`src/rtl/bus_arb3_if.sv`:
```
// Shared-bus arbitration handshake between the three requesters and bus_arb3.
// The arbiter uses the slave modport; requester-side logic or a testbench uses master.
interface bus_arb3_if;
  logic [2:0] REQ;
  logic       DONE;
  logic [2:0] GNT;
  logic [1:0] OWNER;
  logic       BUSY;
  logic       TMO;

  modport slave  (input  REQ, DONE, output GNT, OWNER, BUSY, TMO);
  modport master (output REQ, DONE, input  GNT, OWNER, BUSY, TMO);
endinterface

```
`src/rtl/bus_arb3.sv`:
```
// Three-way round-robin bus arbiter with a one-cycle dead slot between owners
// and a hold-time watchdog that revokes grants held longer than TIMEOUT cycles.
//
// state     | meaning
// ----------+--------------------------------------------------------------
// S_IDLE    | no owner; arbitrate on REQ every cycle
// S_GRANT   | one owner drives the bus; watch DONE, REQ[owner] and the hold count
// S_RELEASE | dead cycle after a grant; arbitrate for the next owner
module bus_arb3 #(
  parameter int TIMEOUT = 15
) (
  input  logic       CLK,
  input  logic       RST,
  bus_arb3_if.slave  bus
);

  localparam logic [1:0] S_IDLE    = 2'd0;
  localparam logic [1:0] S_GRANT   = 2'd1;
  localparam logic [1:0] S_RELEASE = 2'd2;

  localparam logic [3:0] CNT_LAST = 4'(TIMEOUT - 1);

  logic [1:0] state_q, state_d;
  logic [1:0] ptr_q,   ptr_d;
  logic [3:0] cnt_q,   cnt_d;
  logic [2:0] gnt_q,   gnt_d;
  logic [1:0] owner_q, owner_d;
  logic       busy_q,  busy_d;
  logic       tmo_q,   tmo_d;

  logic [1:0] cand1, cand2, win;
  logic       any_req;

  function automatic logic [1:0] inc3(input logic [1:0] i);
    return (i == 2'd2) ? 2'd0 : i + 2'd1;
  endfunction

  assign cand1   = inc3(ptr_q);
  assign cand2   = inc3(cand1);
  assign any_req = |bus.REQ;

  // Later assignments override earlier ones, so ptr_q has highest priority.
  always_comb begin
    win = cand2;
    if (bus.REQ[cand1]) win = cand1;
    if (bus.REQ[ptr_q]) win = ptr_q;
  end

  always_comb begin
    state_d = state_q;
    ptr_d   = ptr_q;
    cnt_d   = cnt_q;
    gnt_d   = gnt_q;
    owner_d = owner_q;
    busy_d  = busy_q;
    tmo_d   = 1'b0;

    case (state_q)
      S_IDLE, S_RELEASE: begin
        if (any_req) begin
          state_d = S_GRANT;
          gnt_d   = 3'b001 << win;
          owner_d = win;
          busy_d  = 1'b1;
          cnt_d   = 4'd0;
          ptr_d   = inc3(win);
        end else begin
          state_d = S_IDLE;
          gnt_d   = 3'b000;
          owner_d = 2'd0;
          busy_d  = 1'b0;
        end
      end
      S_GRANT: begin
        if (bus.DONE || !bus.REQ[owner_q] || (cnt_q == CNT_LAST)) begin
          state_d = S_RELEASE;
          gnt_d   = 3'b000;
          owner_d = 2'd0;
          busy_d  = 1'b0;
          // Watchdog flagged only when neither completion nor withdrawal explains the release.
          tmo_d   = !bus.DONE && bus.REQ[owner_q];
        end else begin
          cnt_d = cnt_q + 4'd1;
        end
      end
      default: begin
        state_d = S_IDLE;
        gnt_d   = 3'b000;
        owner_d = 2'd0;
        busy_d  = 1'b0;
      end
    endcase
  end

  always_ff @(posedge CLK) begin
    if (RST) begin
      state_q <= S_IDLE;
      ptr_q   <= 2'd0;
      cnt_q   <= 4'd0;
      gnt_q   <= 3'b000;
      owner_q <= 2'd0;
      busy_q  <= 1'b0;
      tmo_q   <= 1'b0;
    end else begin
      state_q <= state_d;
      ptr_q   <= ptr_d;
      cnt_q   <= cnt_d;
      gnt_q   <= gnt_d;
      owner_q <= owner_d;
      busy_q  <= busy_d;
      tmo_q   <= tmo_d;
    end
  end

  assign bus.GNT   = gnt_q;
  assign bus.OWNER = owner_q;
  assign bus.BUSY  = busy_q;
  assign bus.TMO   = tmo_q;

endmodule

```
`src/flat_wrapper.sv`:
```
// flat-port wrapper written by rule: the top's interface ports become plain ports
module bus_arb3_flat 
#(
  parameter int TIMEOUT = 15
)
  (CLK, RST, bus_REQ, bus_DONE, bus_GNT, bus_OWNER, bus_BUSY, bus_TMO);
  bus_arb3_if bus_i ();
  input  logic CLK;
  input  logic RST;
  input wire logic [$bits(bus_i.REQ)-1:0] bus_REQ;
  input wire logic [$bits(bus_i.DONE)-1:0] bus_DONE;
  output wire logic [$bits(bus_i.GNT)-1:0] bus_GNT;
  output wire logic [$bits(bus_i.OWNER)-1:0] bus_OWNER;
  output wire logic [$bits(bus_i.BUSY)-1:0] bus_BUSY;
  output wire logic [$bits(bus_i.TMO)-1:0] bus_TMO;
  assign bus_i.REQ = bus_REQ;
  assign bus_i.DONE = bus_DONE;
  assign bus_GNT = bus_i.GNT;
  assign bus_OWNER = bus_i.OWNER;
  assign bus_BUSY = bus_i.BUSY;
  assign bus_TMO = bus_i.TMO;
  bus_arb3 #(.TIMEOUT(TIMEOUT)) u_core (.CLK(CLK), .RST(RST), .bus(bus_i));
endmodule
```
`config.mk`:
```
export PLATFORM = ihp-sg13g2
export DESIGN_NAME = bus_arb3_flat
export DESIGN_NICKNAME = d
export VERILOG_FILES = /design/src/rtl/bus_arb3_if.sv /design/src/rtl/bus_arb3.sv /design/src/flat_wrapper.sv
export SDC_FILE = /design/constraint.sdc
export NUM_CORES = 1
export LEC_CHECK = 0
export BUFFER_PORTS_ARGS = -buffer_cell sg13g2_buf_1
export CAP_MARGIN = 10
export CORE_MARGIN = 22
export CORE_UTILIZATION = 25
export DETAILED_ROUTE_END_ITERATION = 8
export SLEW_MARGIN = 20
export SYNTH_ARGS = -nofsm -noshare
export SYNTH_HDL_FRONTEND = slang
export SYNTH_SLANG_ARGS = --single-unit
```
`constraint.sdc`:
```
create_clock -name CLK -period 1.2 [get_ports CLK]
set_input_delay 0.18 -clock CLK [delete_from_list [all_inputs] [get_ports CLK]]
set_output_delay 0.18 -clock CLK [all_outputs]
set_load 0.005 [all_outputs]
```
`ihp-sg13g2_excerpts/config.mk`:
```
# Some lines of ihp-sg13g2/config.mk
# The design's config.mk overrides what is set with ?=.
export DONT_USE_CELLS += \
sg13g2_lgcp_1 \
sg13g2_sighold \
sg13g2_slgcp_1 \
sg13g2_dfrbp_2
export IO_PLACER_V ?= Metal2
export IO_PLACER_H ?= Metal3
export MIN_ROUTING_LAYER    ?= Metal2
export MAX_ROUTING_LAYER    ?= Metal5
```
`ihp-sg13g2_excerpts/tech.lef`:
```
# Some lines of ihp-sg13g2/lef/sg13g2_tech.lef
LAYER Metal2
  TYPE ROUTING ;
  DIRECTION VERTICAL ;
  PITCH 0.48 ;
  WIDTH 0.20 ;
END Metal2
LAYER Metal3
  TYPE ROUTING ;
  DIRECTION HORIZONTAL ;
  PITCH 0.42 ;
  WIDTH 0.20 ;
END Metal3
LAYER Metal4
  TYPE ROUTING ;
  DIRECTION VERTICAL ;
  PITCH 0.48 ;
  WIDTH 0.20 ;
END Metal4
LAYER Metal5
  TYPE ROUTING ;
  DIRECTION HORIZONTAL ;
  PITCH 0.42 ;
  WIDTH 0.20 ;
END Metal5
# Some lines of ihp-sg13g2/lef/sg13g2_stdcell.lef
SITE CoreSite
  CLASS CORE ;
  SIZE 0.48 BY 3.78 ;
END CoreSite
```
`ihp-sg13g2_excerpts/setRC.tcl`:
```
# Some lines of ihp-sg13g2/setRC.tcl
# kohm/um and pF/um, for estimates until the routed wires are extracted.
set_layer_rc -layer Metal2 -resistance 2.53519E-03 -capacitance 1.69121E-04
set_layer_rc -layer Metal3 -resistance 1.54329E-03 -capacitance 1.82832E-04
set_layer_rc -layer Metal4 -resistance 6.31424E-04 -capacitance 1.66454E-04
set_layer_rc -layer Metal5 -resistance 6.84051E-04 -capacitance 8.57431E-05
set_wire_rc -signal -resistance 2.07259E-03 -capacitance 1.73072E-04
set_wire_rc -clock -resistance 2.48603E-03 -capacitance 1.44812E-04
```
`ihp-sg13g2_excerpts/cells.lib`:
```
/* Excerpt of the cell library that the flow read, with its values unchanged. Cells: for some kinds
   of gate, the type with the most total area after synthesis (run 1). Some cells of the worst setup
   path after synthesis (run 1) are included. Delay tables are given for some arcs of that path.
   Where several tables fit an arc's edges, the slowest sets its delay; tables that set no delay on
   this path are left out. The other tables are samples, cut to their first index points. Other
   cells, attributes and tables are omitted. */
/* ihp-sg13g2/lib/sg13g2_stdcell_typ_1p20V_25C.lib */
library (sg13g2_stdcell_typ_1p20V_25C) {
  delay_model : table_lookup;
  capacitive_load_unit (1,pf);
  leakage_power_unit : "1pW";
  time_unit : "1ns";
  voltage_unit : "1V";
  nom_temperature : 25;
  nom_voltage : 1.2;
  operating_conditions (sg13g2_stdcell_typ_1p20V_25C) {
    process : 1;
    temperature : 25;
    voltage : 1.2;
  }
  power_lut_template (POWER_7x7ds1) {
    variable_1 : input_transition_time;
    variable_2 : total_output_net_capacitance;
  }
  lu_table_template (TIMING_DELAY_7x7ds1) {
    variable_1 : input_net_transition;
    variable_2 : total_output_net_capacitance;
  }
  power_lut_template (passive_POWER_7x1ds1) {
    variable_1 : input_transition_time;
  }
  cell (sg13g2_a21oi_1) {
    area : 9.072;
    cell_leakage_power : 114.477;
    pin (Y) {
      direction : "output";
      function : "!((A1*A2)+B1)";
    }
    pin (A1) {
      direction : "input";
      capacitance : 0.00301392;
    }
    pin (A2) {
      direction : "input";
      capacitance : 0.00304949;
    }
    pin (B1) {
      direction : "input";
      capacitance : 0.00287829;
    }
  }
  cell (sg13g2_and3_1) {
    area : 12.7008;
    pin (X) {
      direction : "output";
      function : "(A*B*C)";
      timing () {
        related_pin : "A";
        timing_sense : positive_unate;
        timing_type : combinational;
        cell_fall (TIMING_DELAY_7x7ds1) {
          index_1 ("0.0186, 0.0966, 0.174, 0.3294, 0.6408, 1.263, 2.5074");
          index_2 ("0.001, 0.0234, 0.039, 0.0648, 0.108, 0.18, 0.3");
          values ( \
            "0.0603311, 0.11736, 0.152359, 0.209954, 0.305861, 0.465554, 0.731839", \
            "0.0950463, 0.153547, 0.18865, 0.246168, 0.342223, 0.501956, 0.768754", \
            "0.117302, 0.177467, 0.212699, 0.270265, 0.366204, 0.526106, 0.792165", \
            "0.148083, 0.212674, 0.248002, 0.305694, 0.401699, 0.561547, 0.82798", \
            "0.188985, 0.262033, 0.298036, 0.355207, 0.450967, 0.610199, 0.876677", \
            "0.238122, 0.325056, 0.362373, 0.420243, 0.516256, 0.675306, 0.940994", \
            "0.29496, 0.403625, 0.446033, 0.507632, 0.604822, 0.764567, 1.03049" \
          );
        }
      }
    }
    pin (A) {
      direction : "input";
      capacitance : 0.00253572;
    }
    pin (B) {
      direction : "input";
      capacitance : 0.00251441;
    }
    pin (C) {
      direction : "input";
      capacitance : 0.00252248;
    }
  }
  cell (sg13g2_buf_4) {
    area : 14.5152;
    pin (X) {
      direction : "output";
      function : "A";
      timing () {
        related_pin : "A";
        timing_sense : positive_unate;
        timing_type : combinational;
        cell_fall (TIMING_DELAY_7x7ds1) {
          index_1 ("0.0186, 0.0966, 0.174, 0.3294, 0.6408, 1.263, 2.5074");
          index_2 ("0.001, 0.0936, 0.156, 0.2592, 0.432, 0.72, 1.2");
          values ( \
            "0.0624446, 0.126646, 0.162059, 0.219971, 0.3164, 0.47678, 0.744084", \
            "0.0998451, 0.165055, 0.200625, 0.258456, 0.354944, 0.515315, 0.782426", \
            "0.124525, 0.191821, 0.227359, 0.285247, 0.381483, 0.541902, 0.809068", \
            "0.159644, 0.231784, 0.267445, 0.325087, 0.421314, 0.581694, 0.848629", \
            "0.206049, 0.287523, 0.324136, 0.381138, 0.476863, 0.636349, 0.903047", \
            "0.260422, 0.356317, 0.393672, 0.451581, 0.546171, 0.704788, 0.970741", \
            "0.316414, 0.433542, 0.476436, 0.536923, 0.632485, 0.792146, 1.05667" \
          );
        }
      }
    }
    pin (A) {
      direction : "input";
      capacitance : 0.00370215;
    }
  }
  cell (sg13g2_dfrbpq_1) {
    area : 48.9888;
    cell_leakage_power : 510.516;
    pin (Q) {
      direction : "output";
      function : "IQ";
    }
    pin (CLK) {
      direction : "input";
      capacitance : 0.00276968;
      internal_power () {
        rise_power (passive_POWER_7x1ds1) {
          index_1 ("0.0186, 0.0966, 0.174");
          values ( \
            "0.0110468, 0.0106605, 0.0106869" \
          );
        }
      }
    }
    pin (D) {
      direction : "input";
      capacitance : 0.00141962;
    }
    pin (RESET_B) {
      direction : "input";
      capacitance : 0.00508666;
    }
    ff (IQ,IQN) {
      clear : "RESET_B'";
      clocked_on : "CLK";
      next_state : "D";
    }
  }
  cell (sg13g2_mux2_1) {
    area : 18.144;
    pin (X) {
      direction : "output";
      function : "(!S*A0)+(S*A1)";
      timing () {
        related_pin : "S";
        timing_sense : negative_unate;
        timing_type : combinational;
        when : "(A0 * !A1)";
        cell_fall (TIMING_DELAY_7x7ds1) {
          index_1 ("0.0186, 0.0966, 0.174, 0.3294, 0.6408, 1.263, 2.5074");
          index_2 ("0.001, 0.0234, 0.039, 0.0648, 0.108, 0.18, 0.3");
          values ( \
            "0.138607, 0.204684, 0.240811, 0.299048, 0.395457, 0.555442, 0.821987", \
            "0.171992, 0.237997, 0.274246, 0.332492, 0.428918, 0.58914, 0.855724", \
            "0.193266, 0.259153, 0.295551, 0.353757, 0.450214, 0.610351, 0.876965", \
            "0.223782, 0.289763, 0.326061, 0.384371, 0.480781, 0.640974, 0.90745", \
            "0.268417, 0.334422, 0.370815, 0.429111, 0.525507, 0.685743, 0.952196", \
            "0.330238, 0.396961, 0.433315, 0.491585, 0.588106, 0.748273, 1.01484", \
            "0.412935, 0.481315, 0.517845, 0.576458, 0.672935, 0.833431, 1.0999" \
          );
        }
      }
    }
    pin (A0) {
      direction : "input";
      capacitance : 0.00278055;
    }
    pin (A1) {
      direction : "input";
      capacitance : 0.00288461;
    }
    pin (S) {
      direction : "input";
      capacitance : 0.00505031;
    }
  }
  cell (sg13g2_nor2_1) {
    area : 7.2576;
    cell_leakage_power : 82.9235;
    pin (Y) {
      direction : "output";
      function : "!(A+B)";
      internal_power () {
        related_pin : "B";
        rise_power (POWER_7x7ds1) {
          index_1 ("0.0186, 0.0966, 0.174");
          index_2 ("0.001, 0.0234, 0.039");
          values ( \
            "0.00214703, 0.00254861, 0.00255102", \
            "0.00206685, 0.00230515, 0.00233929", \
            "0.00221496, 0.00228389, 0.00230219" \
          );
        }
      }
    }
    pin (A) {
      direction : "input";
      capacitance : 0.00304068;
    }
    pin (B) {
      direction : "input";
      capacitance : 0.00291906;
    }
  }
  cell (sg13g2_o21ai_1) {
    area : 9.072;
    cell_leakage_power : 126.64;
    pin (Y) {
      direction : "output";
      function : "!((A1+A2)*B1)";
    }
    pin (A1) {
      direction : "input";
      capacitance : 0.00337155;
    }
    pin (A2) {
      direction : "input";
      capacitance : 0.0033406;
    }
    pin (B1) {
      direction : "input";
      capacitance : 0.00320963;
    }
  }
}
```
---- Word-level counts from Yosys, hierarchy flattened ----
Cells that the tools add are included.
operators by class
  div/mod/pow operators ................... 0
  bitwise gates (word level) .............. 2
  multiply operators ...................... 0
  order comparisons ....................... 3
  eq/ne operators ......................... 9
  add/subtract/negate cells ............... 4
  reduce and logical (&&, ||, !) cells .... 12
  mux-type cells .......................... 26
  shift-type cells ........................ 1
operators with widths
  cell                   count
  $mux W2                8
  $lt A2 B3 Y1 const B   3
  $eq A2 B2 Y1 const B   4
  $mux W4                2
  $pmux W2 S2            2
  $pmux W4 S2            1
  $add A2 B1 Y2 const B  3
  $bmux W1 S2            3
  $mux W1                6
  $mux W3                2
  $pmux W3 S2            1
  $reduce_or A3 Y1       2
  $add A4 B1 Y4 const B  1
  $eq A4 B4 Y1 const B   1
  $ne A2 B1 Y1 const B   2
  $reduce_and A3 Y1      1
  $shl A1 B2 Y3 const A  1
  $eq A2 B1 Y1 const B   1
  $logic_not A1 Y1       2
  $logic_not A2 Y1       1
  $logic_or A1 B1 Y1     2
  $ne A2 B2 Y1 const B   1
  $not A1 Y1             2
  $pmux W1 S2            1
  4 further kinds        4
word-level totals
  memories kept ........................... 0
  memory bits (writable) .................. 0
  output and inout port bits .............. 7
  bits of input ports ..................... 6
  word-level logic and storage cells ...... 64
  flip-flop bits (word level) ............. 15
  bits in latches ......................... 0
  memory bits (read-only) ................. 0

---- Depth between registers and ports, before layout ----
Gate-level depths: netlist (run 1).
  word-level depth ........................ 9
  depth in mapped cells ................... 6
  gate-level depth less buffers ........... 5

---- Worst setup path before layout (run 1) ----
OpenSTA, ideal clock, no wires.
  kind .................................... reg-to-reg
  start point ............................. register u_core.bus.GNT[1] (netlist name)
  end point ............................... register u_core.cnt_q[0]
  arrival ................................. 882 ps
  path slack .............................. 201 ps
  required time ........................... 1083 ps
  setup time .............................. 117 ps
  path buffers ............................ 1
  period minus slack after synthesis ...... 999 ps
  cell stages (with the launch flop) ...... 7
  cells stage by stage .................... dfrbpq_1 mux2_1 mux2_1 and3_1 buf_4 nor3_2 a21o_1
RTL lines
  what                  RTL line         text
  to (signal assigned)  bus_arb3.sv:107  cnt_q <= cnt_d;
  to (decl)             bus_arb3.sv:25   logic [3:0] cnt_q, cnt_d;

---- Use of the excerpt's cells after synthesis (run 1) ----
instances and area
  library cell                   count  area of all instances (um^2)
  dfrbpq_1                       12     587.9
  nor2_1                         9      65.3
  o21ai_1                        7      63.5
  a21oi_1                        6      54.4
  mux2_1                         2      36.3
  buf_4                          1      14.5
  and3_1                         1      12.7
  types not in the excerpt (18)  41     391.8
  total                          79     1226.5

---- Worst setup path after synthesis (run 1), arc by arc ----
OpenSTA, ideal clock, no wires.
start of the path
  kind .................................... reg-to-reg
  launch clock arrival .................... 0.0000 ns
arc by arc
  library cell  pins      edges         input slew (ns)  fanout  output load (pF)  arc delay (ns)
  dfrbpq_1      CLK to Q  rise to rise  0.0000           5       0.0183            0.1977
  mux2_1        S to X    rise to fall  0.0836           1       0.0027            0.1716
  mux2_1        A0 to X   fall to fall  0.0340           3       0.0083            0.1277
  and3_1        A to X    fall to fall  0.0502           1       0.0036            0.0810
  buf_4         A to X    fall to fall  0.0268           7       0.0237            0.0821
  nor3_2        B to Y    fall to rise  0.0331           3       0.0086            0.1032
  a21o_1        A2 to X   rise to rise  0.0962           1       0.0014            0.1190
end of the path
  arrival ................................. 0.8822 ns
  required time ........................... 1.0831 ns
  path slack .............................. 0.2009 ns

==> results of run 1 <==
==> per-stage QoR <==
stage	hold WS, ns	area [um2]	instances	total power, W	utilization, %
2_1_floorplan	0.285	1310	90	0.000625	-
3_3_place_gp	0.312	1390	102	0.000648	29.3
3_5_place_dp	0.311	1390	102	0.000649	29.3
4_1_cts	0.209	1430	105	0.000833	30.2
5_1_grt	0.227	1430	105	0.000858	30.2
6_report	0.207	1430	105	0.000820	30.2
==> worst paths after layout <==
path	endpoint	slack [ns]
min	u_core.ptr_q[1]	0.21
min reg2reg	u_core.bus.GNT[0]	0.31
max	u_core.cnt_q[1]	0.14
max reg2reg	u_core.cnt_q[1]	0.14
==> cell families after synthesis <==
| logic type | count (synthesis) | synth area share [%] |
|---|---|---|
| mux | 2 | 2.96 |
| compound gates | 19 | 15.5 |
| other cells | 1 | 0.592 |
| simple gates | 37 | 28.3 |
| flops | 12 | 47.9 |
| buf+inv | 8 | 4.73 |
==> per-layer routing <==
layer,global-route usage [%],vias up
Metal1,-,322
Metal2,7.52,251
Metal3,3.63,11
Metal4,0,0
Metal5,0,-
==> power groups by stage <==
stage	Sequential, W	Combinational (W)	Clock [W]
6_report	0.000573	0.0000695	0.000177
5_1_grt	0.000574	0.0000805	0.000204
4_1_cts	0.000572	0.0000699	0.000191
3_5_place_dp	0.000580	0.0000696	0
3_3_place_gp	0.000579	0.0000685	0
2_1_floorplan	0.000577	0.0000475	0
==> cell usage after synthesis <==
cell / count
mux2_1: 2
nand2_1: 4
or3_1: 1
a21o_1: 4
nand3b_1: 3
nand2b_1: 4
buf_1: 3
nor2b_2: 1
or2_1: 1
nor3_1: 2
a21oi_1: 6
buf_4: 1
inv_1: 4
and3_1: 1
nor2_1: 9
o21ai_1: 7
nor4_1: 2
tiehi: 1
and2_1: 2
nand3_1: 3
a22oi_1: 2
nor3_2: 1
dfrbpq_1: 12
nand4_1: 1
nor2b_1: 2
==> registers in the layout, indices dropped and copies added (netlist names) <==
name and flops:
u_core.ptr_q 2, u_core.bus.TMO 1, u_core.state_q 1, u_core.bus.GNT 3
u_core.bus.BUSY 1, u_core.cnt_q 4
==> cell type report <==
class	instances	area, um2
clock buffer	3	43.5
fill	336	3310
inverter	4	21.8
multi-input combinational	58	573
sequential	12	588
tie	12	87.1
timing repair buffer	16	116
==> worst max-delay path, cell delays in order, from the launching register on <==
cell      delay [ns]
dfrbpq_1        0.20
mux2_1          0.16
mux2_1          0.14
and3_1          0.15
nor3_2          0.15
a21o_1          0.14
==> out/qor.txt, run 1 <==
Setup Slack @ Placement - 0.0875 ns
Critical R2R Launch - u_core.bus.GNT[1]
CP Class - flip-flop to flip-flop
Chip width - 114 um
CTS Buffer Depth - 2
Fmax - 0.945 GHz
Clock Pin Slew Worst Setup and Hold Paths - 0.04 ns
Drt pass-1 iters - 3
Metal3 WL - 893 um
Final weighted congestion in routability-driven placement - 0.467
Comb power frac - 8.5%
Tmin final - 1.06 ns
Vias in the first global route - 610
Top cells by area, synth - dfrbpq_1 (48%), nor2_1 (5.3%), o21ai_1 (5.2%)
Largest net degree at the start of global routing - 9
Setup TNS - 0 ns
Routed len/inst - 20.5 um
Mapped Cells - 79
Slew Limit Fails - 0
Core box area - 4740 um2
Via density - 5.56
Share of post-route cells with drive strength above 1 - 4.76%
Status - completed
Crit-path max FO - 7
Least-Margin Pin Slew - 0.237 ns
Worst EP arrival - 1.12 ns
Initial antenna violation count - 0
Unique masters post-synth - 25
Synthesized area per cell - 15.5 um2
CTS tree - built
Relative slew slack - 90.5%
Post-synthesis sequential area ratio - 47.9%
Max layer used - Metal4
RSZ-0062 raised after global routing - no
Setup ws final - 0.142 ns
DR DRC count - 0
DIE AREA - 13000 um2
Metal2 wire length - 1.22 mm
MaxCap Viol Count - 0
Max-fanout violation count - 0
Metal4 wire length - 39 um
Critical Path Start - u_core.bus.GNT[1]
Setup Viol. Count Final - 0
Share of the synthesized area in the top cell type - 47.9%
Well Taps - 0
Synth Cell Area - 1230 um2
Synthesis Warnings - 1
TritonCTS Buffers - 3
Buffers added on ports - 12
WHS Path Cells - 2
Share of power burned in registers - 69.9%
Clk pwr share - 21.6%
Most common cell after layout, fill and taps aside - buf_1
Commonest non-fill, non-tap cells in the layout - buf_1 (16), dfrbpq_1 (12), tiehi (12), nor2_1 (9), o21ai_1 (7)
HPWL Detailed - 1.75 mm
Final WL - 2.16 mm
# rows - 18
Crit start category - flip-flop
CTS Hold Bufs - 0
# diodes - 0
Worst path required time - 1.26 ns
Total grt overflow - 0
Hold Vio Cnt, Final - 0
Worst hold path type - primary input to flip-flop
Hold_sp - RST
Switching pwr - 0.000137 W
Detail Route Antenna Nets - 0
Vias - 584
Post-CTS sizing - 0
Reg2reg path depth - 5
Crit end category - flip-flop
Worst skew pair latency - 0.17 ns
PD cells - 573 nW/um2
Number of synthesized register bits - 12
P&R area growth vs syn - 16.6%
Switching Fraction - 16.7%
Clock Skews - 0.00228 ns
Root Buffer - buf_4
Fin crit share - 88.2%
Total Nets Final - 113
H-tree depth - 1
Yosys top cell by area - dfrbpq_1
Die height - 114 um
Ports - 13
Starting density of the core - 25.9%
Int Pwr - 0.000682 W
Clock sink count - 12
GR Util All Layers - 2.65%
Peak supply drop - 4.64 mV
Global-route wire length before repair - 3.60 mm
DRT iter0 DRCs - 22
Setup Fix Bufs, Post-CTS - 0
Static Leak - 208 nW
(Power assumes the default switching activity.)
==> run 2, diff against run 1 <==
ABC_AREA = 1   (was default)
==> out/qor.txt, run 2 <==
Clk pwr share - 19.2%
Setup ws final - 0.215 ns
Most frequent cell after synthesis - nand2_1
Synthesis Warnings - 1
CTS Buffer Depth - 2
Vias - 631
DIE AREA - 13200 um2
Cells after DPL - 114
Setup Slack @ Placement - 0.160 ns
Share of the synthesized area in the top cell type - 46.6%
Fin crit share - 82.1%
Sequential cell area - 588 um2
Switching pwr - 0.000183 W
Post-CTS sizing - 0
Tmin final - 0.985 ns
Clock sink count - 12
Core box area - 4800 um2
HPWL Detailed - 1.67 mm
Reg2reg path depth - 5
CP Class - flip-flop to flip-flop
# diodes - 0
Worst hold path type - primary input to flip-flop
Peak supply drop - 4.79 mV
Root Buffer - buf_4
Int Pwr - 0.000731 W
Share of post-route cells with drive strength above 1 - 8.55%
Status - completed
WHS Path Cells - 2
Routed len/inst - 17.5 um
Largest net degree at the start of global routing - 9
Final WL - 2.04 mm
Mapped Cells - 91
Via density - 5.39
Clock Pin Slew Worst Setup and Hold Paths - 0.04 ns
Setup TNS - 0 ns
Starting density of the core - 26.3%
Crit-path max FO - 6
Finished Layout Cells - 117
CTS tree - built
Total grt overflow - 0
Metal2 wire length - 1.18 mm
Vias in the first global route - 636
Unique masters post-synth - 21
Yosys top cell by area - dfrbpq_1
Crit end category - flip-flop
Fmax - 1.01 GHz
RSZ-0062 raised after global routing - no
Top cells by area, synth - dfrbpq_1 (47%), nand2_1 (9.2%), a21oi_1 (7.2%)
TritonCTS Buffers - 3
Critical path's most frequent cell - nand2_1
Multi-input combinational cell area - 601 um2
Final weighted congestion in routability-driven placement - 0.457
P&R area growth vs syn - 16.7%
Crit-path slowest cell - dfrbpq_1
Share of power burned in registers - 66.2%
Drt pass-1 iters - 4
Largest Register - u_core.cnt_q
Hold Vio Cnt, Final - 0
Initial antenna violation count - 0
PD cells - 620 nW/um2
CTS Hold Bufs - 0
Total Nets Final - 125
Detail Route Antenna Nets - 0
Switching Fraction - 20.0%
Total power - 0.000914 W
Crit start category - flip-flop
Worst skew pair latency - 0.17 ns
Crit path largest cell delay - 0.23 ns
Setup Viol. Count Final - 0
Most common cell after layout, fill and taps aside - nand2_1
Synthesized area per cell - 13.9 um2
MaxCap Viol Count - 0
Worst EP arrival - 1.03 ns
GR Util All Layers - 2.52%
Top_reg_cell synth - dfrbpq_1
Buffers added on ports - 12
DRT iter0 DRCs - 39
Worst path required time - 1.25 ns
Least-Margin Pin Slew - 0.245 ns
Clock Skews - 0.00271 ns
Comb power frac - 14.6%
Synth Cell Area - 1260 um2
Static Leak - 212 nW
Max-fanout violation count - 0
Chip width - 115 um
Slew Limit Fails - 0
Number of synthesized register bits - 12
Most common library cells after synthesis - nand2_1 (16), dfrbpq_1 (12), a21oi_1 (10)
Well Taps - 0
Ports - 13
Relative slew slack - 90.2%
Critical path, cell by cell - o21ai_1 -> nand2_1 -> nor3_1 -> nand2_1 -> a21oi_1
Setup Fix Bufs, Post-CTS - 0
Number of flip-flops in the largest register - 4
Commonest non-fill, non-tap cells in the layout - nand2_1 (16), buf_1 (15), dfrbpq_1 (12), tiehi (12), a21oi_1 (10)
DR DRC count - 0
Die height - 115 um
Metal3 WL - 827 um
Post-synthesis sequential area ratio - 46.6%
H-tree depth - 1
Fillers - 322
Metal4 wire length - 41 um
Global-route wire length before repair - 3.52 mm
# rows - 18
-- run 2: final timing paths --
kind              slack (ns)         startpoint           endpoint
setup reg to reg        0.21  u_core.bus.GNT[1]  u_core.bus.GNT[1]
setup / recovery        0.21  u_core.bus.GNT[1]  u_core.bus.GNT[1]
hold / removal          0.24                RST  u_core.bus.GNT[1]
hold reg to reg         0.32    u_core.ptr_q[1]    u_core.ptr_q[1]
-- run 2: cells by family (layout without fill, tap and decap cells) --
logic type      after synthesis  count (layout)  synth area share [%]
simple gates                 52              52                  35.3
compound gates               15              15                  11.1
flops                        12              12                  46.6
buf+inv                      10              25                  5.32
other cells                   1              12                 0.575
xor+xnor                      1               1                  1.15
-- run 2: metrics by stage --
| step | area [um2] | util [%] | hold slack [ns] |
|---|---|---|---|
| 2_1_floorplan | 1340 | - | 0.295 |
| 3_3_place_gp | 1430 | 29.8 | 0.316 |
| 3_5_place_dp | 1430 | 29.8 | 0.319 |
| 4_1_cts | 1470 | 30.7 | 0.243 |
| 5_1_grt | 1470 | 30.7 | 0.258 |
| 6_report | 1470 | 30.7 | 0.244 |
-- run 2: routing by layer --
metal   global-route usage (%)  part of all wire, %
Metal5                       0                    0
Metal2                    7.42                   58
Metal3                    3.24                   40
Metal4                       0                  2.0
-- run 2: critical path: cells and delay by family (launching register included) --
family	cells	cell delay, ns
AOI/OAI and AO/OA	2	0.22
DFF	1	0.23
and+or+nand+nor	3	0.40
-- run 2: layout make-up --
cell class              count  share of cell area, %
clock buffers               3                   2.96
flip-flops and latches     12                   39.9
repair buffers             15                   7.39
tie cells                  12                   5.91
multi-input cells          68                   40.8
inverters                   7                   3.08
-- run 2: power groups by stage --
stage               clock network, W  registers (W)   logic, W
detailed placement                 0       0.000613   0.000134
global route                0.000197       0.000609   0.000156
finish                      0.000175       0.000605   0.000133
CTS                         0.000185       0.000605   0.000135
global placement                   0       0.000612   0.000132
floorplan                          0       0.000608  0.0000962
==> run 3, diff against run 2 <==
clock period = 0.8 ns   (was 1.2 ns; I/O delays follow)
==> out/qor.txt, run 3 (same netlist as run 2, synthesis figures left out) <==
Starting density of the core - 26.3%
Metal2 wire length - 1.59 mm
Total grt overflow - 0
Max layer used - Metal4
Setup Viol. Count Final - 11
Largest net degree at the start of global routing - 9
Die height - 115 um
Via density - 4.99
Final WL - 2.77 mm
Routed len/inst - 18.3 um
Chip width - 115 um
Violations in the final reports - negative setup slack
Slew Limit Fails - 0
Core box area - 4800 um2
Largest Register - u_core.cnt_q
RSZ-0062 raised after global routing - yes
Worst EP arrival - 0.98 ns
Vias in the first global route - 789
Global-route wire length before repair - 4.61 mm
Initial antenna violation count - 0
# rows - 18
GR Util All Layers - 3.23%
Total Nets Final - 159
Most common cell after layout, fill and taps aside - buf_1
Buffers added on ports - 12
Max-fanout violation count - 0
Clock Skews - 0.00362 ns
H-tree depth - 1
Well Taps - 0
Peak supply drop - 5.68 mV
DIE AREA - 13200 um2
DRT iter0 DRCs - 34
Crit end category - flip-flop
CP Class - flip-flop to flip-flop
PD cells - 826 nW/um2
Metal4 wire length - 103 um
Root Buffer - buf_4
Multi-input combinational cell area - 682 um2
HPWL Detailed - 2.20 mm
Worst skew pair latency - 0.17 ns
Status - finished, violations left
Vias - 758
TritonCTS Buffers - 3
Design Area, Final - 1850 um2
Crit start category - flip-flop
Metal3 WL - 1.08 mm
Fin crit share - 117%
CTS tree - built
Ports - 13
Tmin final - 0.939 ns
Detail Route Antenna Nets - 0
Relative slew slack - 93.7%
Commonest non-fill, non-tap cells in the layout - buf_1 (44), tiehi (12), nand2_1 (10), nand2_2 (8), nand3_1 (8)
DR DRC count - 0
Clock Pin Slew Worst Setup and Hold Paths - 0.04 ns
MaxCap Viol Count - 0
Share of post-route cells with drive strength above 1 - 25.7%
Setup ws final - -0.139 ns
Setup TNS - -1.11 ns
Hold Vio Cnt, Final - 0
P&R area growth vs syn - 46.6%
Setup Slack @ Placement - -0.179 ns
Worst hold path type - primary input to flip-flop
Fillers - 321
Number of flip-flops in the largest register - 4
Clock sink count - 12
Fmax - 1.06 GHz
Static Leak - 190 nW
Final Util - 38.5%
Crit-path max FO - 4
CTS Buffer Depth - 2
Final weighted congestion in routability-driven placement - 0.467
Drt pass-1 iters - 4
# diodes - 0
Placed cell areas - 1670 um2
Worst path required time - 0.84 ns
Sequential cell area - 597 um2
Least-Margin Pin Slew - 0.159 ns
run 3: cell count changes in the layout (fill, tap and decap cells not counted), moves of 4 or more:
cell and change:
nor3_1 -4, nor2_2 +4, nand2_2 +6, nand2_1 -6
nor3_2 +4, dfrbpq_2 +5, nor2_1 -4, buf_1 +29
dfrbpq_1 -5, buf_2 +4
run 3: report_power, final:
part	switching [W]	total (W)	internal, W
clock network	0.000117	0.000269	0.000152
logic	0.000189	0.000350	0.000160
registers	0.0000249	0.000910	0.000885
total	0.000332	0.00153	0.00120
run 3: final timing paths:
kind                      from                 to  slack, ns  cells after the start
min                        RST  u_core.bus.GNT[2]       0.15                      2
max            u_core.ptr_q[0]    u_core.ptr_q[0]      -0.14                      8
min reg2reg  u_core.bus.GNT[0]  u_core.bus.GNT[0]       0.36                      2
max reg2reg    u_core.ptr_q[0]    u_core.ptr_q[0]      -0.14                      8
run 3: repair_timing:
| action | in CTS | in global routing |
|---|---|---|
| setup endpoints to repair | 10 | 12 |
| hold buffers | 0 | 0 |
| pin swaps | 7 | 5 |
| gates resized for setup | 13 | 8 |
| setup buffers | 4 | 2 |
run 3: cell type report:
type | count | area share (%)
timing repair buffer | 49 | 20.9
tie | 12 | 4.71
inverter | 7 | 2.55
multi-input combinational | 68 | 36.9
sequential | 12 | 32.3
clock buffer | 4 | 2.75
run 3: critical path, cell delays in order, from the launching register on:
cell,delay [ns]
dfrbpq_2,0.20
nor2_2,0.10
nand2_2,0.07
nor2b_1,0.08
nand2_1,0.05
nand3_1,0.10
nor2_2,0.09
nor2b_1,0.05
nor2_1,0.07
run 3: through the flow:
stage	hold WS [ns]	total power, W	cells
2_1_floorplan	0.275	0.00106	102
3_3_place_gp	0.327	0.00119	142
3_5_place_dp	0.331	0.00120	142
4_1_cts	0.150	0.00151	150
5_1_grt	0.169	0.00160	152
6_report	0.151	0.00153	152
run 3: per-layer routing:
layer,global-route usage [%],vias up
Metal1,-,422
Metal5,0,-
Metal4,0,0
Metal2,8.70,322
Metal3,4.73,14
